[config.mk]
export PLATFORM = ihp-sg13g2
export DESIGN_NAME = oculink_wr_arbiter
export DESIGN_NICKNAME = d
export VERILOG_FILES = /design/src/rtl/oculink_axi_pkg.sv /design/src/rtl/owner_fifo.sv /design/src/rtl/oculink_wr_arbiter.sv
export SDC_FILE = /design/constraint.sdc
export NUM_CORES = 1
export LEC_CHECK = 0
export BUFFER_PORTS_ARGS = -buffer_cell sg13g2_buf_2
export CAP_MARGIN = 25
export CORE_AREA = 18 18 350 353
export CTS_CLUSTER_SIZE = 4
export DETAILED_ROUTE_END_ITERATION = 6
export DIE_AREA = 0 0 368 371
export RECOVER_POWER = 25
export SKIP_LAST_GASP = 1
export SLEW_MARGIN = 20
export SYNTH_ARGS = -nofsm -noshare
export SYNTH_HDL_FRONTEND = slang
export SYNTH_SLANG_ARGS = --single-unit
[constraint.sdc]
create_clock -name oculink_axi_clk -period 3.4 [get_ports oculink_axi_clk]
set_input_delay 0.34 -clock oculink_axi_clk [delete_from_list [all_inputs] [get_ports oculink_axi_clk]]
set_output_delay 0.34 -clock oculink_axi_clk [all_outputs]
set_load 0.05 [all_outputs]
[src/rtl/oculink_axi_pkg.sv]
// Shared types for the Oculink AXI write path: AW/B payloads and the
// write arbiter state encoding.
package oculink_axi_pkg;

   typedef struct packed {
      logic [31:0] addr;
      logic [1:0]  burst;
      logic [3:0]  id;
      logic [7:0]  len;
      logic [3:0]  region;
      logic [2:0]  size;
   } aw_chan_t;

   typedef struct packed {
      logic [3:0] id;
      logic [1:0] resp;
   } b_chan_t;

   typedef enum logic [1:0] {
      IDLE     = 2'd0,
      GRANT_M0 = 2'd1,
      GRANT_M1 = 2'd2
   } wr_arb_state_e;

endpackage

[src/rtl/owner_fifo.sv]
// 1-bit wide in-order FIFO recording which master owns each outstanding
// write burst; head selects the B-channel destination.
module owner_fifo #(
   parameter int DEPTH = 8
) (
   input  logic                       clk,
   input  logic                       rst_n,
   input  logic                       push,
   input  logic                       din,
   input  logic                       pop,
   output logic                       dout,
   output logic                       full,
   output logic                       empty,
   output logic [$clog2(DEPTH):0]     count
);

   localparam int PW = $clog2(DEPTH);
   localparam int CW = PW + 1;

   logic [DEPTH-1:0] mem_q, mem_d;
   logic [PW-1:0]    wr_ptr_q, wr_ptr_d, rd_ptr_q, rd_ptr_d;
   logic [CW-1:0]    count_q, count_d;
   logic             do_push, do_pop;

   assign full  = (count_q == CW'(DEPTH));
   assign empty = (count_q == '0);
   assign dout  = mem_q[rd_ptr_q];
   assign count = count_q;

   always_comb begin
      do_push  = push && (!full || pop);
      do_pop   = pop && !empty;
      mem_d    = mem_q;
      wr_ptr_d = wr_ptr_q;
      rd_ptr_d = rd_ptr_q;
      count_d  = count_q;
      if (do_push) begin
         mem_d[wr_ptr_q] = din;
         wr_ptr_d        = wr_ptr_q + PW'(1);
      end
      if (do_pop) rd_ptr_d = rd_ptr_q + PW'(1);
      case ({do_push, do_pop})
         2'b10:   count_d = count_q + CW'(1);
         2'b01:   count_d = count_q - CW'(1);
         default: count_d = count_q;
      endcase
   end

   always_ff @(posedge clk or negedge rst_n) begin
      if (!rst_n) begin
         mem_q    <= '0;
         wr_ptr_q <= '0;
         rd_ptr_q <= '0;
         count_q  <= '0;
      end else begin
         mem_q    <= mem_d;
         wr_ptr_q <= wr_ptr_d;
         rd_ptr_q <= rd_ptr_d;
         count_q  <= count_d;
      end
   end

endmodule

[src/rtl/oculink_wr_arbiter.sv]
// Burst-atomic round-robin arbiter sharing one AXI write slave between the
// NVMe configurator (M0) and driver (M1); B responses follow issue order.
module oculink_wr_arbiter
   import oculink_axi_pkg::*;
#(
   parameter int MAX_OUT = 8,
   parameter int DATA_W  = 256
) (
   input  logic                   oculink_axi_clk,
   input  logic                   rstn,
   input  logic [31:0]            m0_awaddr,
   input  logic [1:0]             m0_awburst,
   input  logic [3:0]             m0_awid,
   input  logic [7:0]             m0_awlen,
   input  logic [3:0]             m0_awregion,
   input  logic [2:0]             m0_awsize,
   input  logic                   m0_awvalid,
   output logic                   m0_awready,
   input  logic [DATA_W-1:0]      m0_wdata,
   input  logic [DATA_W/8-1:0]    m0_wstrb,
   input  logic                   m0_wlast,
   input  logic                   m0_wvalid,
   output logic                   m0_wready,
   output logic [3:0]             m0_bid,
   output logic [1:0]             m0_bresp,
   output logic                   m0_bvalid,
   input  logic                   m0_bready,
   input  logic [31:0]            m1_awaddr,
   input  logic [1:0]             m1_awburst,
   input  logic [3:0]             m1_awid,
   input  logic [7:0]             m1_awlen,
   input  logic [3:0]             m1_awregion,
   input  logic [2:0]             m1_awsize,
   input  logic                   m1_awvalid,
   output logic                   m1_awready,
   input  logic [DATA_W-1:0]      m1_wdata,
   input  logic [DATA_W/8-1:0]    m1_wstrb,
   input  logic                   m1_wlast,
   input  logic                   m1_wvalid,
   output logic                   m1_wready,
   output logic [3:0]             m1_bid,
   output logic [1:0]             m1_bresp,
   output logic                   m1_bvalid,
   input  logic                   m1_bready,
   output logic [31:0]            s_awaddr,
   output logic [1:0]             s_awburst,
   output logic [3:0]             s_awid,
   output logic [7:0]             s_awlen,
   output logic [3:0]             s_awregion,
   output logic [2:0]             s_awsize,
   output logic                   s_awvalid,
   input  logic                   s_awready,
   output logic [DATA_W-1:0]      s_wdata,
   output logic [DATA_W/8-1:0]    s_wstrb,
   output logic                   s_wlast,
   output logic                   s_wvalid,
   input  logic                   s_wready,
   input  logic [3:0]             s_bid,
   input  logic [1:0]             s_bresp,
   input  logic                   s_bvalid,
   output logic                   s_bready,
   output logic [$clog2(MAX_OUT):0] outstanding,
   output logic                   err_orphan_b
);

   wr_arb_state_e state_q, state_d;
   logic          rr_q, rr_d;        // 1: M1 wins a tie
   logic          aw_done_q, aw_done_d, w_done_q, w_done_d;
   logic          err_orphan_q, err_orphan_d;

   aw_chan_t      m0_aw, m1_aw, sel_aw, aw_out;
   b_chan_t       s_b, m0_b, m1_b;
   logic          granted, gsel, req0, req1, pick;
   logic          aw_hs, w_last_hs, b_pop;
   logic          fifo_full, fifo_empty, fifo_head, route0, route1;

   assign m0_aw = '{addr: m0_awaddr, burst: m0_awburst, id: m0_awid,
                    len: m0_awlen, region: m0_awregion, size: m0_awsize};
   assign m1_aw = '{addr: m1_awaddr, burst: m1_awburst, id: m1_awid,
                    len: m1_awlen, region: m1_awregion, size: m1_awsize};
   assign s_b   = '{id: s_bid, resp: s_bresp};

   assign aw_hs     = s_awvalid && s_awready;
   assign w_last_hs = s_wvalid && s_wready && s_wlast;

   // Forward path: only the granted master reaches the slave, and a channel
   // whose flag is already set stays closed until the grant is released.
   always_comb begin
      granted    = (state_q != IDLE);
      gsel       = (state_q == GRANT_M1);
      sel_aw     = gsel ? m1_aw : m0_aw;
      aw_out     = granted ? sel_aw : '0;
      s_awvalid  = granted && !aw_done_q && (gsel ? m1_awvalid : m0_awvalid);
      s_wvalid   = granted && !w_done_q  && (gsel ? m1_wvalid  : m0_wvalid);
      s_wdata    = granted ? (gsel ? m1_wdata : m0_wdata) : '0;
      s_wstrb    = granted ? (gsel ? m1_wstrb : m0_wstrb) : '0;
      s_wlast    = granted && (gsel ? m1_wlast : m0_wlast);
      m0_awready = granted && !gsel && !aw_done_q && s_awready;
      m1_awready = granted &&  gsel && !aw_done_q && s_awready;
      m0_wready  = granted && !gsel && !w_done_q  && s_wready;
      m1_wready  = granted &&  gsel && !w_done_q  && s_wready;
   end

   assign s_awaddr   = aw_out.addr;
   assign s_awburst  = aw_out.burst;
   assign s_awid     = aw_out.id;
   assign s_awlen    = aw_out.len;
   assign s_awregion = aw_out.region;
   assign s_awsize   = aw_out.size;

   // Return path: the FIFO head names the owner; with nothing outstanding the
   // response is swallowed and flagged.
   always_comb begin
      route0    = !fifo_empty && !fifo_head;
      route1    = !fifo_empty &&  fifo_head;
      s_bready  = fifo_empty ? 1'b1 : (fifo_head ? m1_bready : m0_bready);
      m0_bvalid = route0 && s_bvalid;
      m1_bvalid = route1 && s_bvalid;
      m0_b      = route0 ? s_b : '0;
      m1_b      = route1 ? s_b : '0;
      b_pop     = s_bvalid && s_bready && !fifo_empty;
   end

   assign m0_bid   = m0_b.id;
   assign m0_bresp = m0_b.resp;
   assign m1_bid   = m1_b.id;
   assign m1_bresp = m1_b.resp;

   always_comb begin
      state_d      = state_q;
      rr_d         = rr_q;
      aw_done_d    = aw_done_q;
      w_done_d     = w_done_q;
      req0         = m0_awvalid || m0_wvalid;
      req1         = m1_awvalid || m1_wvalid;
      pick         = (req0 && req1) ? rr_q : req1;
      err_orphan_d = err_orphan_q || (fifo_empty && s_bvalid);
      case (state_q)
         IDLE: begin
            if ((req0 || req1) && !fifo_full) begin
               state_d = pick ? GRANT_M1 : GRANT_M0;
               rr_d    = !pick;
            end
         end
         GRANT_M0, GRANT_M1: begin
            aw_done_d = aw_done_q || aw_hs;
            w_done_d  = w_done_q  || w_last_hs;
            if (aw_done_d && w_done_d) begin
               state_d   = IDLE;
               aw_done_d = 1'b0;
               w_done_d  = 1'b0;
            end
         end
         default: state_d = IDLE;
      endcase
   end

   always_ff @(posedge oculink_axi_clk or negedge rstn) begin
      if (!rstn) begin
         state_q      <= IDLE;
         rr_q         <= 1'b0;
         aw_done_q    <= 1'b0;
         w_done_q     <= 1'b0;
         err_orphan_q <= 1'b0;
      end else begin
         state_q      <= state_d;
         rr_q         <= rr_d;
         aw_done_q    <= aw_done_d;
         w_done_q     <= w_done_d;
         err_orphan_q <= err_orphan_d;
      end
   end

   assign err_orphan_b = err_orphan_q;

   owner_fifo #(.DEPTH(MAX_OUT)) u_owner_fifo (
      .clk   (oculink_axi_clk),
      .rst_n (rstn),
      .push  (aw_hs),
      .din   (gsel),
      .pop   (b_pop),
      .dout  (fifo_head),
      .full  (fifo_full),
      .empty (fifo_empty),
      .count (outstanding)
   );

endmodule

# After elaboration in Yosys (flattened, before gate mapping)
# Index checks and enable logic that the tools add are counted.
[totals]
ff_bits = 24
ramBits = 0
memories = 0
output_inout_bits = 368
latch_bits = 0
romBits = 0
inputBits = 701
[op_classes]
n_shift = 0
div_mod_pow = 0
bitwise_logic = 0
addsub = 4
n_mul = 0
n_eq_ne = 7
reduce_logical = 52
magnitude_cmp = 3
mux = 26
[ops]
columns = ["op", "n"]
rows = [
  ["2-to-1 mux 256 bit", 2],
  ["2-to-1 mux 53 bit", 2],
  ["2-to-1 mux 32 bit", 2],
  ["logical AND 1 bit", 31],
  ["2-to-1 mux 6 bit", 2],
  ["2-to-1 mux 1 bit", 10],
  ["bitwise mux 8 bit", 1],
  ["less-than comparator 3 x 4 -> 1 bit, second input constant", 2],
  ["one-hot mux 4 bit (2 select lines)", 1],
  ["logical NOT 1 bit", 7],
  ["logical OR 1 bit", 7],
  ["adder 3 x 1 -> 3 bit, second input constant", 2],
  ["2-to-1 mux 2 bit", 3],
  ["adder 4 x 1 -> 4 bit, second input constant", 1],
  ["equality test 2 x 1 -> 1 bit, second input constant", 2],
  ["equality test 2 bit, second input constant", 2],
  ["equality test 4 bit, second input constant", 1],
  ["logical NOT 4 bit", 1],
  ["!= test 2 bit, second input constant", 2],
  ["one-hot mux 2 bit (2 select lines)", 1],
  ["AND reduction 2 bit", 2],
  ["nonzero test 2 bit", 2],
  ["subtractor 4 x 1 -> 4 bit, second input constant", 1],
  ["binary-select mux 1 bit (select 3 bit)", 1],
  ["other kinds (4)", 4],
]

# Logic depth before layout (Yosys ltp)
# Gate-level depths: netlist (run 1).
[logic_depth]
ltp_word = 10
ltp_mapped = 8
depth_no_buf = 5

# Modules after synthesis
# A second synthesis (run 1) with hierarchy kept.
[hier_totals]
hier_cells = 927
area_unflattened_um2 = 8946.5
[by_module_without_submodules]
columns = ["mod", "area_per_inst_um2", "cells_per_inst", "seq_area_each_um2", "n_inst"]
rows = [
  ["oculink_wr_arbiter", 7126.7, 831, 293.9, 1],
  ["owner_fifo", 1819.8, 96, 881.8, 1],
]

# Worst setup path before layout (run 1)
# Ideal clock, no wire load.
[synth_path]
path_type = "register to output"
startpoint = "register u_owner_fifo.rd_ptr_q[0]"
endpoint = "output port m1_bid[0]"
path_stages_with_launch = 7
slack_ns = 2.000
n_path_buf = 2
t_arrival_ns = 1.060
t_required_ns = 3.060
path_cell_list = "dfrbpq_1 > buf_8 > mux4_1 > mux2_2 > buf_8 > nor2b_1 > and2_1"
[synth_between]
elab_chain_cells = 4
[synth_lines]
columns = ["element", "line", "source"]
rows = [
  ["from (decl)", "owner_fifo.sv:21", "logic [PW-1:0] wr_ptr_q, wr_ptr_d, rd_ptr_q, rd_ptr_d;"],
  ["from (signal assigned)", "owner_fifo.sv:58", "rd_ptr_q <= rd_ptr_d;"],
  ["binary-select mux 1 bit (select 3 bit)", "owner_fifo.sv:27", "assign dout = mem_q[rd_ptr_q];"],
  ["2-to-1 mux 1 bit (implied by the code)", "owner_fifo.sv:27", ""],
  ["logical AND 1 bit", "oculink_wr_arbiter.sv:115", "route1 = !fifo_empty && fifo_head;"],
  ["2-to-1 mux 6 bit", "oculink_wr_arbiter.sv:120", "m1_b = route1 ? s_b : '0;"],
  ["to (decl)", "oculink_wr_arbiter.sv:41", "output logic [3:0] m1_bid,"],
]
# Every way passes these cells. The select of a mux whose other input is x is not followed.

# Worst setup path in the final report (run 1)
[layout_path]
startpoint = "register state_q[0]"
endpoint = "output port s_wdata[227]"
[layout_between]
elab_chain_cells = 3
word_cells_on_any_way = 4
[layout_lines]
columns = ["element", "line", "source"]
rows = [
  ["from (decl)", "oculink_wr_arbiter.sv:66", "wr_arb_state_e state_q, state_d;"],
  ["from (signal assigned)", "oculink_wr_arbiter.sv:166", "state_q <= state_d;"],
  ["equality test 2 bit", "oculink_wr_arbiter.sv:90", "gsel = (state_q == GRANT_M1);"],
  ["2-to-1 mux 256 bit", "oculink_wr_arbiter.sv:95", "s_wdata = granted ? (gsel ? m1_wdata : m0_wdata) : '0;"],
  ["2-to-1 mux 256 bit *", "oculink_wr_arbiter.sv:95", ""],
  ["to (decl)", "oculink_wr_arbiter.sv:53", "output logic [DATA_W-1:0] s_wdata,"],
]
# Mark *: on every way between the ends. The rest lies on a longest branch, timed or not.

==> results of run 1 <==
==> worst max path at each step <==
| stage | startpoint | end | slack, ps | cells after the start |
|---|---|---|---|---|
| detailed placement | state_q[0] | s_wdata[152] | 1160 | 9 |
| CTS | state_q[0] | s_wdata[152] | 1000 | 9 |
| finish | state_q[0] | s_wdata[227] | 1020 | 10 |
| global placement | state_q[0] | s_wdata[218] | 1190 | 10 |
| global route | state_q[1] | s_wdata[169] | 810 | 8 |
| floorplan | u_owner_fifo.rd_ptr_q[0] | m1_bid[0] | 2000 | 6 |
==> power by group <==
part           internal [W]  switching, W
sequential         0.000554     0.0000878
combinational       0.00194       0.00565
clock              0.000214     0.0000850
total               0.00270       0.00582
==> sequential cells by signal, summed over array words and instances, names as in the netlist, 2 cells and up <==
name,cells
u_owner_fifo.mem_q,8
u_owner_fifo.count,4
state_q,2
u_owner_fifo.rd_ptr_q,3
u_owner_fifo.wr_ptr_q,3
==> through the flow <==
stage / std cells / instance area (µm²) / hold WS (ps) / util [%] / total power (W)
3_5_place_dp: 2035 / 18900 / 277 / 17.1 / 0.00836
3_3_place_gp: 2035 / 18900 / 275 / 17.1 / 0.00833
4_1_cts: 2040 / 19100 / 283 / 17.3 / 0.00867
6_report: 2041 / 19000 / 278 / 17.2 / 0.00853
5_1_grt: 2041 / 19000 / 299 / 17.2 / 0.00903
2_1_floorplan: 923 / 8910 / 278 / - / 0.00535
==> layout make-up <==
type                    instances  area [µm²]
flip-flops and latches         24        1180
inverters                     347        1890
diodes                          1        5.44
fillers                      8463       91400
repair buffers               1201       10600
multi-input cells             463        5100
clock buffers                   5         227
==> critical path, stage by stage (launching register included) <==
cell	delay, ps
dfrbpq_1	240
buf_1	240
buf_1	190
buf_1	190
buf_1	180
buf_1	200
buf_1	170
buf_1	180
a22oi_1	110
inv_1	40
buf_2	140
==> routing by layer <==
metal   part of all wire [%]  global-route usage [%]  wire length, µm  vias to the layer above
Metal5                  0.16                       0              185                        -
Metal4                   6.2                   0.914             7030                       28
Metal3                    46                    16.9            51700                      619
Metal2                    48                    23.5            53500                     5581
Metal1                     -                       -                -                     5377
==> cell families after synthesis <==
group	after synthesis	share of synthesized area, %
buffers and inverters	436	29.4
AOI/OAI and AO/OA	357	43.3
and+or+nand+nor	79	8.40
DFF	24	13.2
muxes	19	4.36
xor gates and xnor gates	8	1.31
==> cell usage after synthesis (2+ instances only) <==
library cell | instances | area share [%]
o21ai_1 | 5 | 0.51
nand4_1 | 8 | 0.98
xor2_1 | 3 | 0.49
mux2_2 | 2 | 0.45
a21oi_1 | 8 | 0.82
xnor2_1 | 5 | 0.82
and4_1 | 2 | 0.33
nand2b_1 | 4 | 0.41
nand2_1 | 10 | 0.82
nor2b_1 | 6 | 0.61
nand3_1 | 5 | 0.51
buf_8 | 3 | 0.80
buf_1 | 75 | 6.1
nor4_1 | 3 | 0.37
buf_4 | 2 | 0.33
nor2_1 | 10 | 0.82
and2_1 | 19 | 1.9
nand3b_1 | 2 | 0.29
dfrbpq_1 | 24 | 13
nor3_1 | 4 | 0.41
mux2_1 | 15 | 3.1
a22oi_1 | 342 | 42
buf_2 | 9 | 0.92
mux4_1 | 2 | 0.86
inv_1 | 347 | 21
==> impl_metrics.toml, run 1 <==
[sta]
rsz0062_at_grt = "no"
slew_violations = 0
fin_ws_ps = 1020
finClkSkew_ps = 2.71
fanout_violations = 0
period_needed_ps = 2380
fin_crit_sh_pct = 70.0
setup_viol_count_final = 0
clock.fmax_ghz = 0.420
setup_tns_ps = 0
slew_headroom_pct = 76.6
hold_viol_final = 0
worst_pin_slew_ps = 586

[layout]
final_common_cell = "buf_2"
nNetsFinal = 2743
mostFrequentLayoutCells = "1015 x buf_2, 347 x inv_1, 342 x a22oi_1"
drive_gt1_share_pct = 50.1
area_growth_syn_to_layout_pct = 113

[setup_path]
regToRegSetupSlack_ps = 1400
endpoint_kind = "primary output"
cp_max_fo = 8
worst_ep_required_time_ps = 3060
worstReg2RegEnd = "state_q[0]"
reg2reg_depth = 8
critPathLaunchType = "register"
r2r-start = "state_q[1]"
crit_type = "register to primary output"
arrival_ps = 2040

[grt]
grt_pass1_vias = 11493
grt_max_degree = 9
grtUsageTotal_pct = 10.2
overflow = 0
grt_antenna_before_repair = 9
grt_pass1_wl_mm = 139

[hold_path]
hp-class = "register to register"
holdPathEnd = "err_orphan_b"
worstHoldStart = "err_orphan_b"
hold_depth = 1

[drt]
drt-total-wl_mm = 112
vias_per_cell = 5.69
wl_per_cell_um = 55.1
ant_nets = 0
drtIter0Drc = 927
first_pass_iters = 4
route.detailed.drc = 0
vias = 11605

[clock_network]
clock-sinks = 24
htree_levels = 2
cts-root-buf = "buf_16"
postCtsSetupBuffers = 0
numCtsBuffers = 5
clock_latency_ps = 140
hold_buffers = 0
cts_tree = "built"
clock_path_buffers = 2
cts_resized = 0
clkTransAtPathRegs_ps = 20

[place]
dp_slack_ps = 1160
hpwlAfterDp_mm = 107
gp_congestion = 0.738
port_buffers = 1068

[floorplanning]
row_count = 88
start_util_pct = 8.08
tap_cells = 0
die_h_um = 371
die_area_mm2 = 0.137
core_area_mm2 = 0.110
fp.dieW_um = 368
ios = 1069

[yosys]
syn_avg_cell_area_um2 = 9.65
ys_seq_area_share_pct = 13.2
ys.warnings.count = 1
ys_seq_elements = 24
synth.distinct_cells = 33
ys_area_mm2 = 0.00890
synth_nets = 1624
syn_area_mm2 = 0.00891
netlist_instances = 923
synth_ff_type = "dfrbpq_1"

[power]
power_density_mw_per_mm2 = 450
p_leak_nw = 5750
peakVddDrop_v = 0.00948

[status]
status = "finished clean"

[run]
cap_violations = 0
Note: power is estimated with default switching activity, not from simulation.
==> run 2: changes to the inputs <==
ABC_AREA = 1   (was default)
CORE_AREA = 18 18 351 354   (was 18 18 350 353)
DIE_AREA = 0 0 369 372   (was 0 0 368 371)
clock period = 2.4 ns   (was 3.4 ns; I/O delays follow)
==> run 2 against run 1 <==
Effect of this change: sequential power grew 34%; worst hold slack gained 3.9 ps; final cell count grew 19%; critical path type unchanged; non-clock buffer count grew 6; register-to-register slack lost 780 ps; setup slack lost 700 ps.
==> impl_metrics.toml, run 2 <==
[layout]
largest_reg_flops = 8
nNetsFinal = 3133
top_register = "u_owner_fifo.mem_q"
area_growth_syn_to_layout_pct = 96.8
mostFrequentLayoutCells = "1021 x buf_2, 375 x nand2_1, 371 x inv_1"
drive_gt1_share_pct = 43.0
final_common_cell = "buf_2"

[clock_network]
htree_levels = 2
clock_latency_ps = 130
clock-sinks = 24
cts_tree = "built"
cts-root-buf = "buf_16"
postCtsSetupBuffers = 0
clock_path_buffers = 2
clkTransAtPathRegs_ps = 20
cts_resized = 0
hold_buffers = 0
numCtsBuffers = 5

[setup_path]
crit_type = "register to primary output"
cp_cell_sequence = "nor2_2, buf_1, buf_1, buf_2, buf_1, nand2_1, o21ai_1, buf_2"
critPathLaunchType = "register"
slowest_stage = "buf_1"
arrival_ps = 1840
endpoint_kind = "primary output"
worst_ep_required_time_ps = 2160
cp_common_cell = "buf_1"
slowest_delay_ps = 310
cp_max_fo = 8

[grt]
grt_max_degree = 9
grt_pass1_vias = 12860
grt_pass1_wl_mm = 144
grtUsageTotal_pct = 10.4
overflow = 0
grt_antenna_before_repair = 6

[run]
cap_violations = 0

[yosys]
ys.warnings.count = 1
synth_nets = 1999
synth_ff_type = "dfrbpq_1"
synth_area_leaders = "o21ai_1 30%, nand2_1 25%, inv_1 19%"
syn_avg_cell_area_um2 = 8.21
ys_seq_elements = 24
synth.distinct_cells = 27
synth_top_area_share_pct = 30.5
netlist_instances = 1298
synthTopCellsByCount = "371 x inv_1, 370 x nand2_1, 358 x o21ai_1"
synth_most_common_cell = "inv_1"
yosys.area.top_type = "o21ai_1"
syn_area_mm2 = 0.0107
ys_seq_area_share_pct = 11.0

[power]
p_leak_nw = 5640
clkPwrFrac_pct = 3.9
power_density_mw_per_mm2 = 521
comb_power_share_pct = 88.3
switchingPower_w = 0.00753
switching_share_pct = 68.8
p_seq_share_pct = 7.9
internal-power_w = 0.00340
peakVddDrop_v = 0.00970

[status]
status = "finished clean"

[sta]
finClkSkew_ps = 1.32
rsz0062_at_grt = "no"
fanout_violations = 0
slew_violations = 0
timing.hold.ws_ps = 282
fin_crit_sh_pct = 86.8
setup_tns_ps = 0
slew_headroom_pct = 83.7
setup_viol_count_final = 0
hold_viol_final = 0
clock.fmax_ghz = 0.480
worst_pin_slew_ps = 408
period_needed_ps = 2080

[floorplanning]
start_util_pct = 9.63
ios = 1069
die_h_um = 372
tap_cells = 0
core_area_mm2 = 0.111
row_count = 88
fp.dieW_um = 369
die_area_mm2 = 0.137

[drt]
first_pass_iters = 7
drtIter0Drc = 883
drt-total-wl_mm = 116
vias = 12968
vias_per_cell = 5.33
ant_nets = 0
metal4_length_mm = 5.32
wl_per_cell_um = 47.9
metal3WireLength_mm = 54.5
route.detailed.drc = 0
metal2_length_mm = 55.6

[place]
gp_congestion = 0.687
hpwlAfterDp_mm = 110
port_buffers = 1068

[hold_path]
hp-class = "register to register"
## run 2: cell count changes in the layout (fill, tap and decap cells not counted), moves of 9 or more
cell / change
mux2_1: -17
nand3_1: +9
and2_1: -19
inv_1: +24
o21ai_1: +353
a22oi_1: -339
nand2_1: +365
nor2_1: +14
## run 2: final timing paths
| check | startpoint | endpoint | slack [ps] | cells after the start |
|---|---|---|---|---|
| min in group asynchronous | rstn | u_owner_fifo.count[0] | 440 | 1 |
| max | state_q[0] | s_wdata[175] | 320 | 8 |
| min reg2reg | err_orphan_b | err_orphan_b | 280 | 1 |
| max in group asynchronous | rstn | u_owner_fifo.mem_q[0] | 1490 | 3 |
| max reg2reg | u_owner_fifo.count[0] | u_owner_fifo.mem_q[3] | 620 | 11 |
| min | err_orphan_b | err_orphan_b | 280 | 1 |
## run 2: final cells by class
class	instances	area (µm²)
Clock buffer	5	227
Timing Repair Buffer	1207	10700
Fill cell	8504	89700
Multi-Input combinational cell	819	6790
Sequential cell	24	1180
Antenna cell	1	5.44
Inverter	375	2060
## run 2: stage by stage
stage / setup slack, ps / instance area (µm²) / std cells / utilization, % / total power (W)
floorplan: 869 / 10700 / 1298 / - / 0.00656
global placement: 413 / 20900 / 2425 / 18.9 / 0.0106
detailed placement: 392 / 20900 / 2425 / 18.9 / 0.0107
CTS: 235 / 21100 / 2430 / 19.1 / 0.0111
global route: 95.0 / 21000 / 2431 / 19.0 / 0.0115
finish: 318 / 21000 / 2431 / 19.0 / 0.0109
## run 2: power by group through the flow
| stage | registers, W | logic [W] | clock network (W) |
|---|---|---|---|
| 5_1_grt | 0.000877 | 0.0102 | 0.000438 |
| 3_3_place_gp | 0.000866 | 0.00978 | 0 |
| 6_report | 0.000859 | 0.00965 | 0.000425 |
| 3_5_place_dp | 0.000869 | 0.00980 | 0 |
| 4_1_cts | 0.000865 | 0.00983 | 0.000425 |
| 2_1_floorplan | 0.000873 | 0.00568 | 0 |
## run 2: routing by layer
layer | up-vias | global-route usage (%) | share of wire [%]
Metal1 | 6142 | - | -
Metal2 | 6286 | 23.7 | 48
Metal3 | 522 | 17.7 | 47
Metal4 | 18 | 0.616 | 4.6
Metal5 | - | 0.254 | 0.77
## run 2: cell families after synthesis
family | share of synthesized area, %
flip-flops | 11.0
buffers and inverters | 25.0
XOR/XNOR | 1.23
AND/OR/NAND/NOR | 31.5
AO/OA/AOI/OAI | 31.2
## run 2: critical path, delay by kind of cell (launching register included)
kind                   cells  cell delay [ps]
AND/OR/NAND/NOR            2              340
flip-flops                 1              230
buffers and inverters      5             1080
AO/OA/AOI/OAI              1               60
==> run 3: changes to the inputs <==
ABC_AREA = default   (was 1)
CORE_AREA = 22 22 345 348   (was 18 18 351 354)
DIE_AREA = 0 0 367 370   (was 0 0 369 372)
==> run 3 against run 2 <==
Effect of this change: cell area is 4.0% lower; clock-buffer cell count is the same; worst hold slack worse by 3.1 ps; combinational power is 22% higher; largest cell class unchanged; sequential share of layout area rose by 0.24 points; total power up 20%; global-route usage grew 0.35 points; sequential cell count is the same; sequential power grew 5.4%.
==> impl_metrics.toml, run 3 (synthesized netlist as in run 1, its figures left out) <==
[grt]
overflow = 0
grt_pass1_wl_mm = 144
grtUsageTotal_pct = 10.8
grt_max_degree = 9
grt_antenna_before_repair = 6
grt_pass1_vias = 11709

[drt]
first_pass_iters = 5
route.detailed.drc = 0
drt-total-wl_mm = 120
vias_per_cell = 5.97
metal2_length_mm = 54.0
metal4_length_mm = 10.3
vias = 12219
wl_per_cell_um = 58.7
metal3WireLength_mm = 53.7
ant_nets = 0
drtIter0Drc = 1340

[floorplanning]
tap_cells = 0
row_count = 86
core_area_mm2 = 0.105
fp.dieW_um = 367
ios = 1069
start_util_pct = 8.50
die_h_um = 370
die_area_mm2 = 0.136

[power]
p_leak_nw = 5380
power_density_mw_per_mm2 = 652
switchingPower_w = 0.00862
clkPwrFrac_pct = 3.2
p_seq_share_pct = 6.9
switching_share_pct = 65.7
internal-power_w = 0.00449
peakVddDrop_v = 0.0110
comb_power_share_pct = 89.9

[place]
dpl_cell_area_mm2 = 0.0202
port_buffers = 1068
gp_congestion = 0.706
dp_slack_ps = 533
place_inst = 2039
hpwlAfterDp_mm = 114

[setup_path]
reg2reg_depth = 6
critPathLaunchType = "register"
r2r-start = "u_owner_fifo.rd_ptr_q[0]"
regToRegSetupSlack_ps = 830
arrival_ps = 1800
worstReg2RegEnd = "u_owner_fifo.mem_q[2]"
cp_max_fo = 7
worst_ep_required_time_ps = 2160
endpoint_kind = "primary output"
crit_type = "register to primary output"

[sta]
setup_tns_ps = 0
slew_headroom_pct = 76.9
fin_crit_sh_pct = 85.2
hold_viol_final = 0
fin_ws_ps = 356
setup_viol_count_final = 0
worst_pin_slew_ps = 579
clock.fmax_ghz = 0.489
slew_violations = 0
period_needed_ps = 2040
finClkSkew_ps = 0.932
fanout_violations = 0
rsz0062_at_grt = "no"
timing.hold.ws_ps = 279

[layout]
fillers = 7923
mostFrequentLayoutCells = "992 x buf_2, 347 x inv_1, 342 x a22oi_1"
largest_reg_flops = 8
area_growth_syn_to_layout_pct = 126
top_register = "u_owner_fifo.mem_q"
drive_gt1_share_pct = 50.3
register_area_mm2 = 0.00118
final_common_cell = "buf_2"
multi_input_area_mm2 = 0.00510
final_area_mm2 = 0.0201
finalNonFillerCells = 2046
nNetsFinal = 2747

[clock_network]
htree_levels = 2
clkTransAtPathRegs_ps = 20
cts-root-buf = "buf_16"
postCtsSetupBuffers = 0
clock-sinks = 24
numCtsBuffers = 5
clock_latency_ps = 130
hold_buffers = 0
cts_tree = "built"
cts_resized = 0
clock_path_buffers = 2

[hold_path]
hold_depth = 1
worstHoldStart = "err_orphan_b"
hp-class = "register to register"
holdPathEnd = "err_orphan_b"

[run]
cap_violations = 0

[status]
status = "finished clean"
## run 3: layout make-up
cell class / instances / share of cell area [%]
Antenna cell: 2 / 0.0541
Clock buffer: 5 / 1.13
Inverter: 347 / 9.39
Multi-Input combinational cell: 463 / 25.3
Sequential cell: 24 / 5.84
Timing Repair Buffer: 1205 / 58.3
## run 3: metal layers
metal | up-vias | track usage [%] | share of wire (%)
Metal5 | - | 0.673 | 1.6
Metal2 | 5987 | 23.9 | 45
Metal1 | 5383 | - | -
Metal3 | 796 | 17.1 | 45
Metal4 | 53 | 2.01 | 8.6
## run 3: power by group through the flow
stage,registers [W],clock network (W),logic [W]
final,0.000905,0.000424,0.0118
after floorplan,0.000900,0,0.00668
after global placement,0.000906,0,0.0120
after detailed placement,0.000910,0,0.0120
after global routing,0.000924,0.000440,0.0123
after CTS,0.000908,0.000424,0.0120
## run 3: worst max-delay path by stage
stage	start	depth (start not counted)	to
after global routing	state_q[1]	8	s_wdata[185]
after detailed placement	state_q[0]	8	s_wdata[170]
after floorplan	state_q[0]	6	state_q[0]
final	state_q[0]	9	s_wdata[222]
after CTS	state_q[0]	8	s_wdata[170]
after global placement	state_q[0]	8	s_wdata[170]
## run 3: stage by stage
stage	utilization (%)	total power (W)
after global routing	19.2	0.0137
after global placement	19.2	0.0129
after floorplan	-	0.00758
after CTS	19.4	0.0134
final	19.2	0.0131
after detailed placement	19.2	0.0129
## run 3: worst max-delay path: stages (launching register included)
cell and delay, ps:
dfrbpq_1 230, buf_1 240, buf_1 220, buf_1 140, buf_1 140, buf_1 190, buf_1 180, a22oi_1 130
inv_1 50, buf_2 140
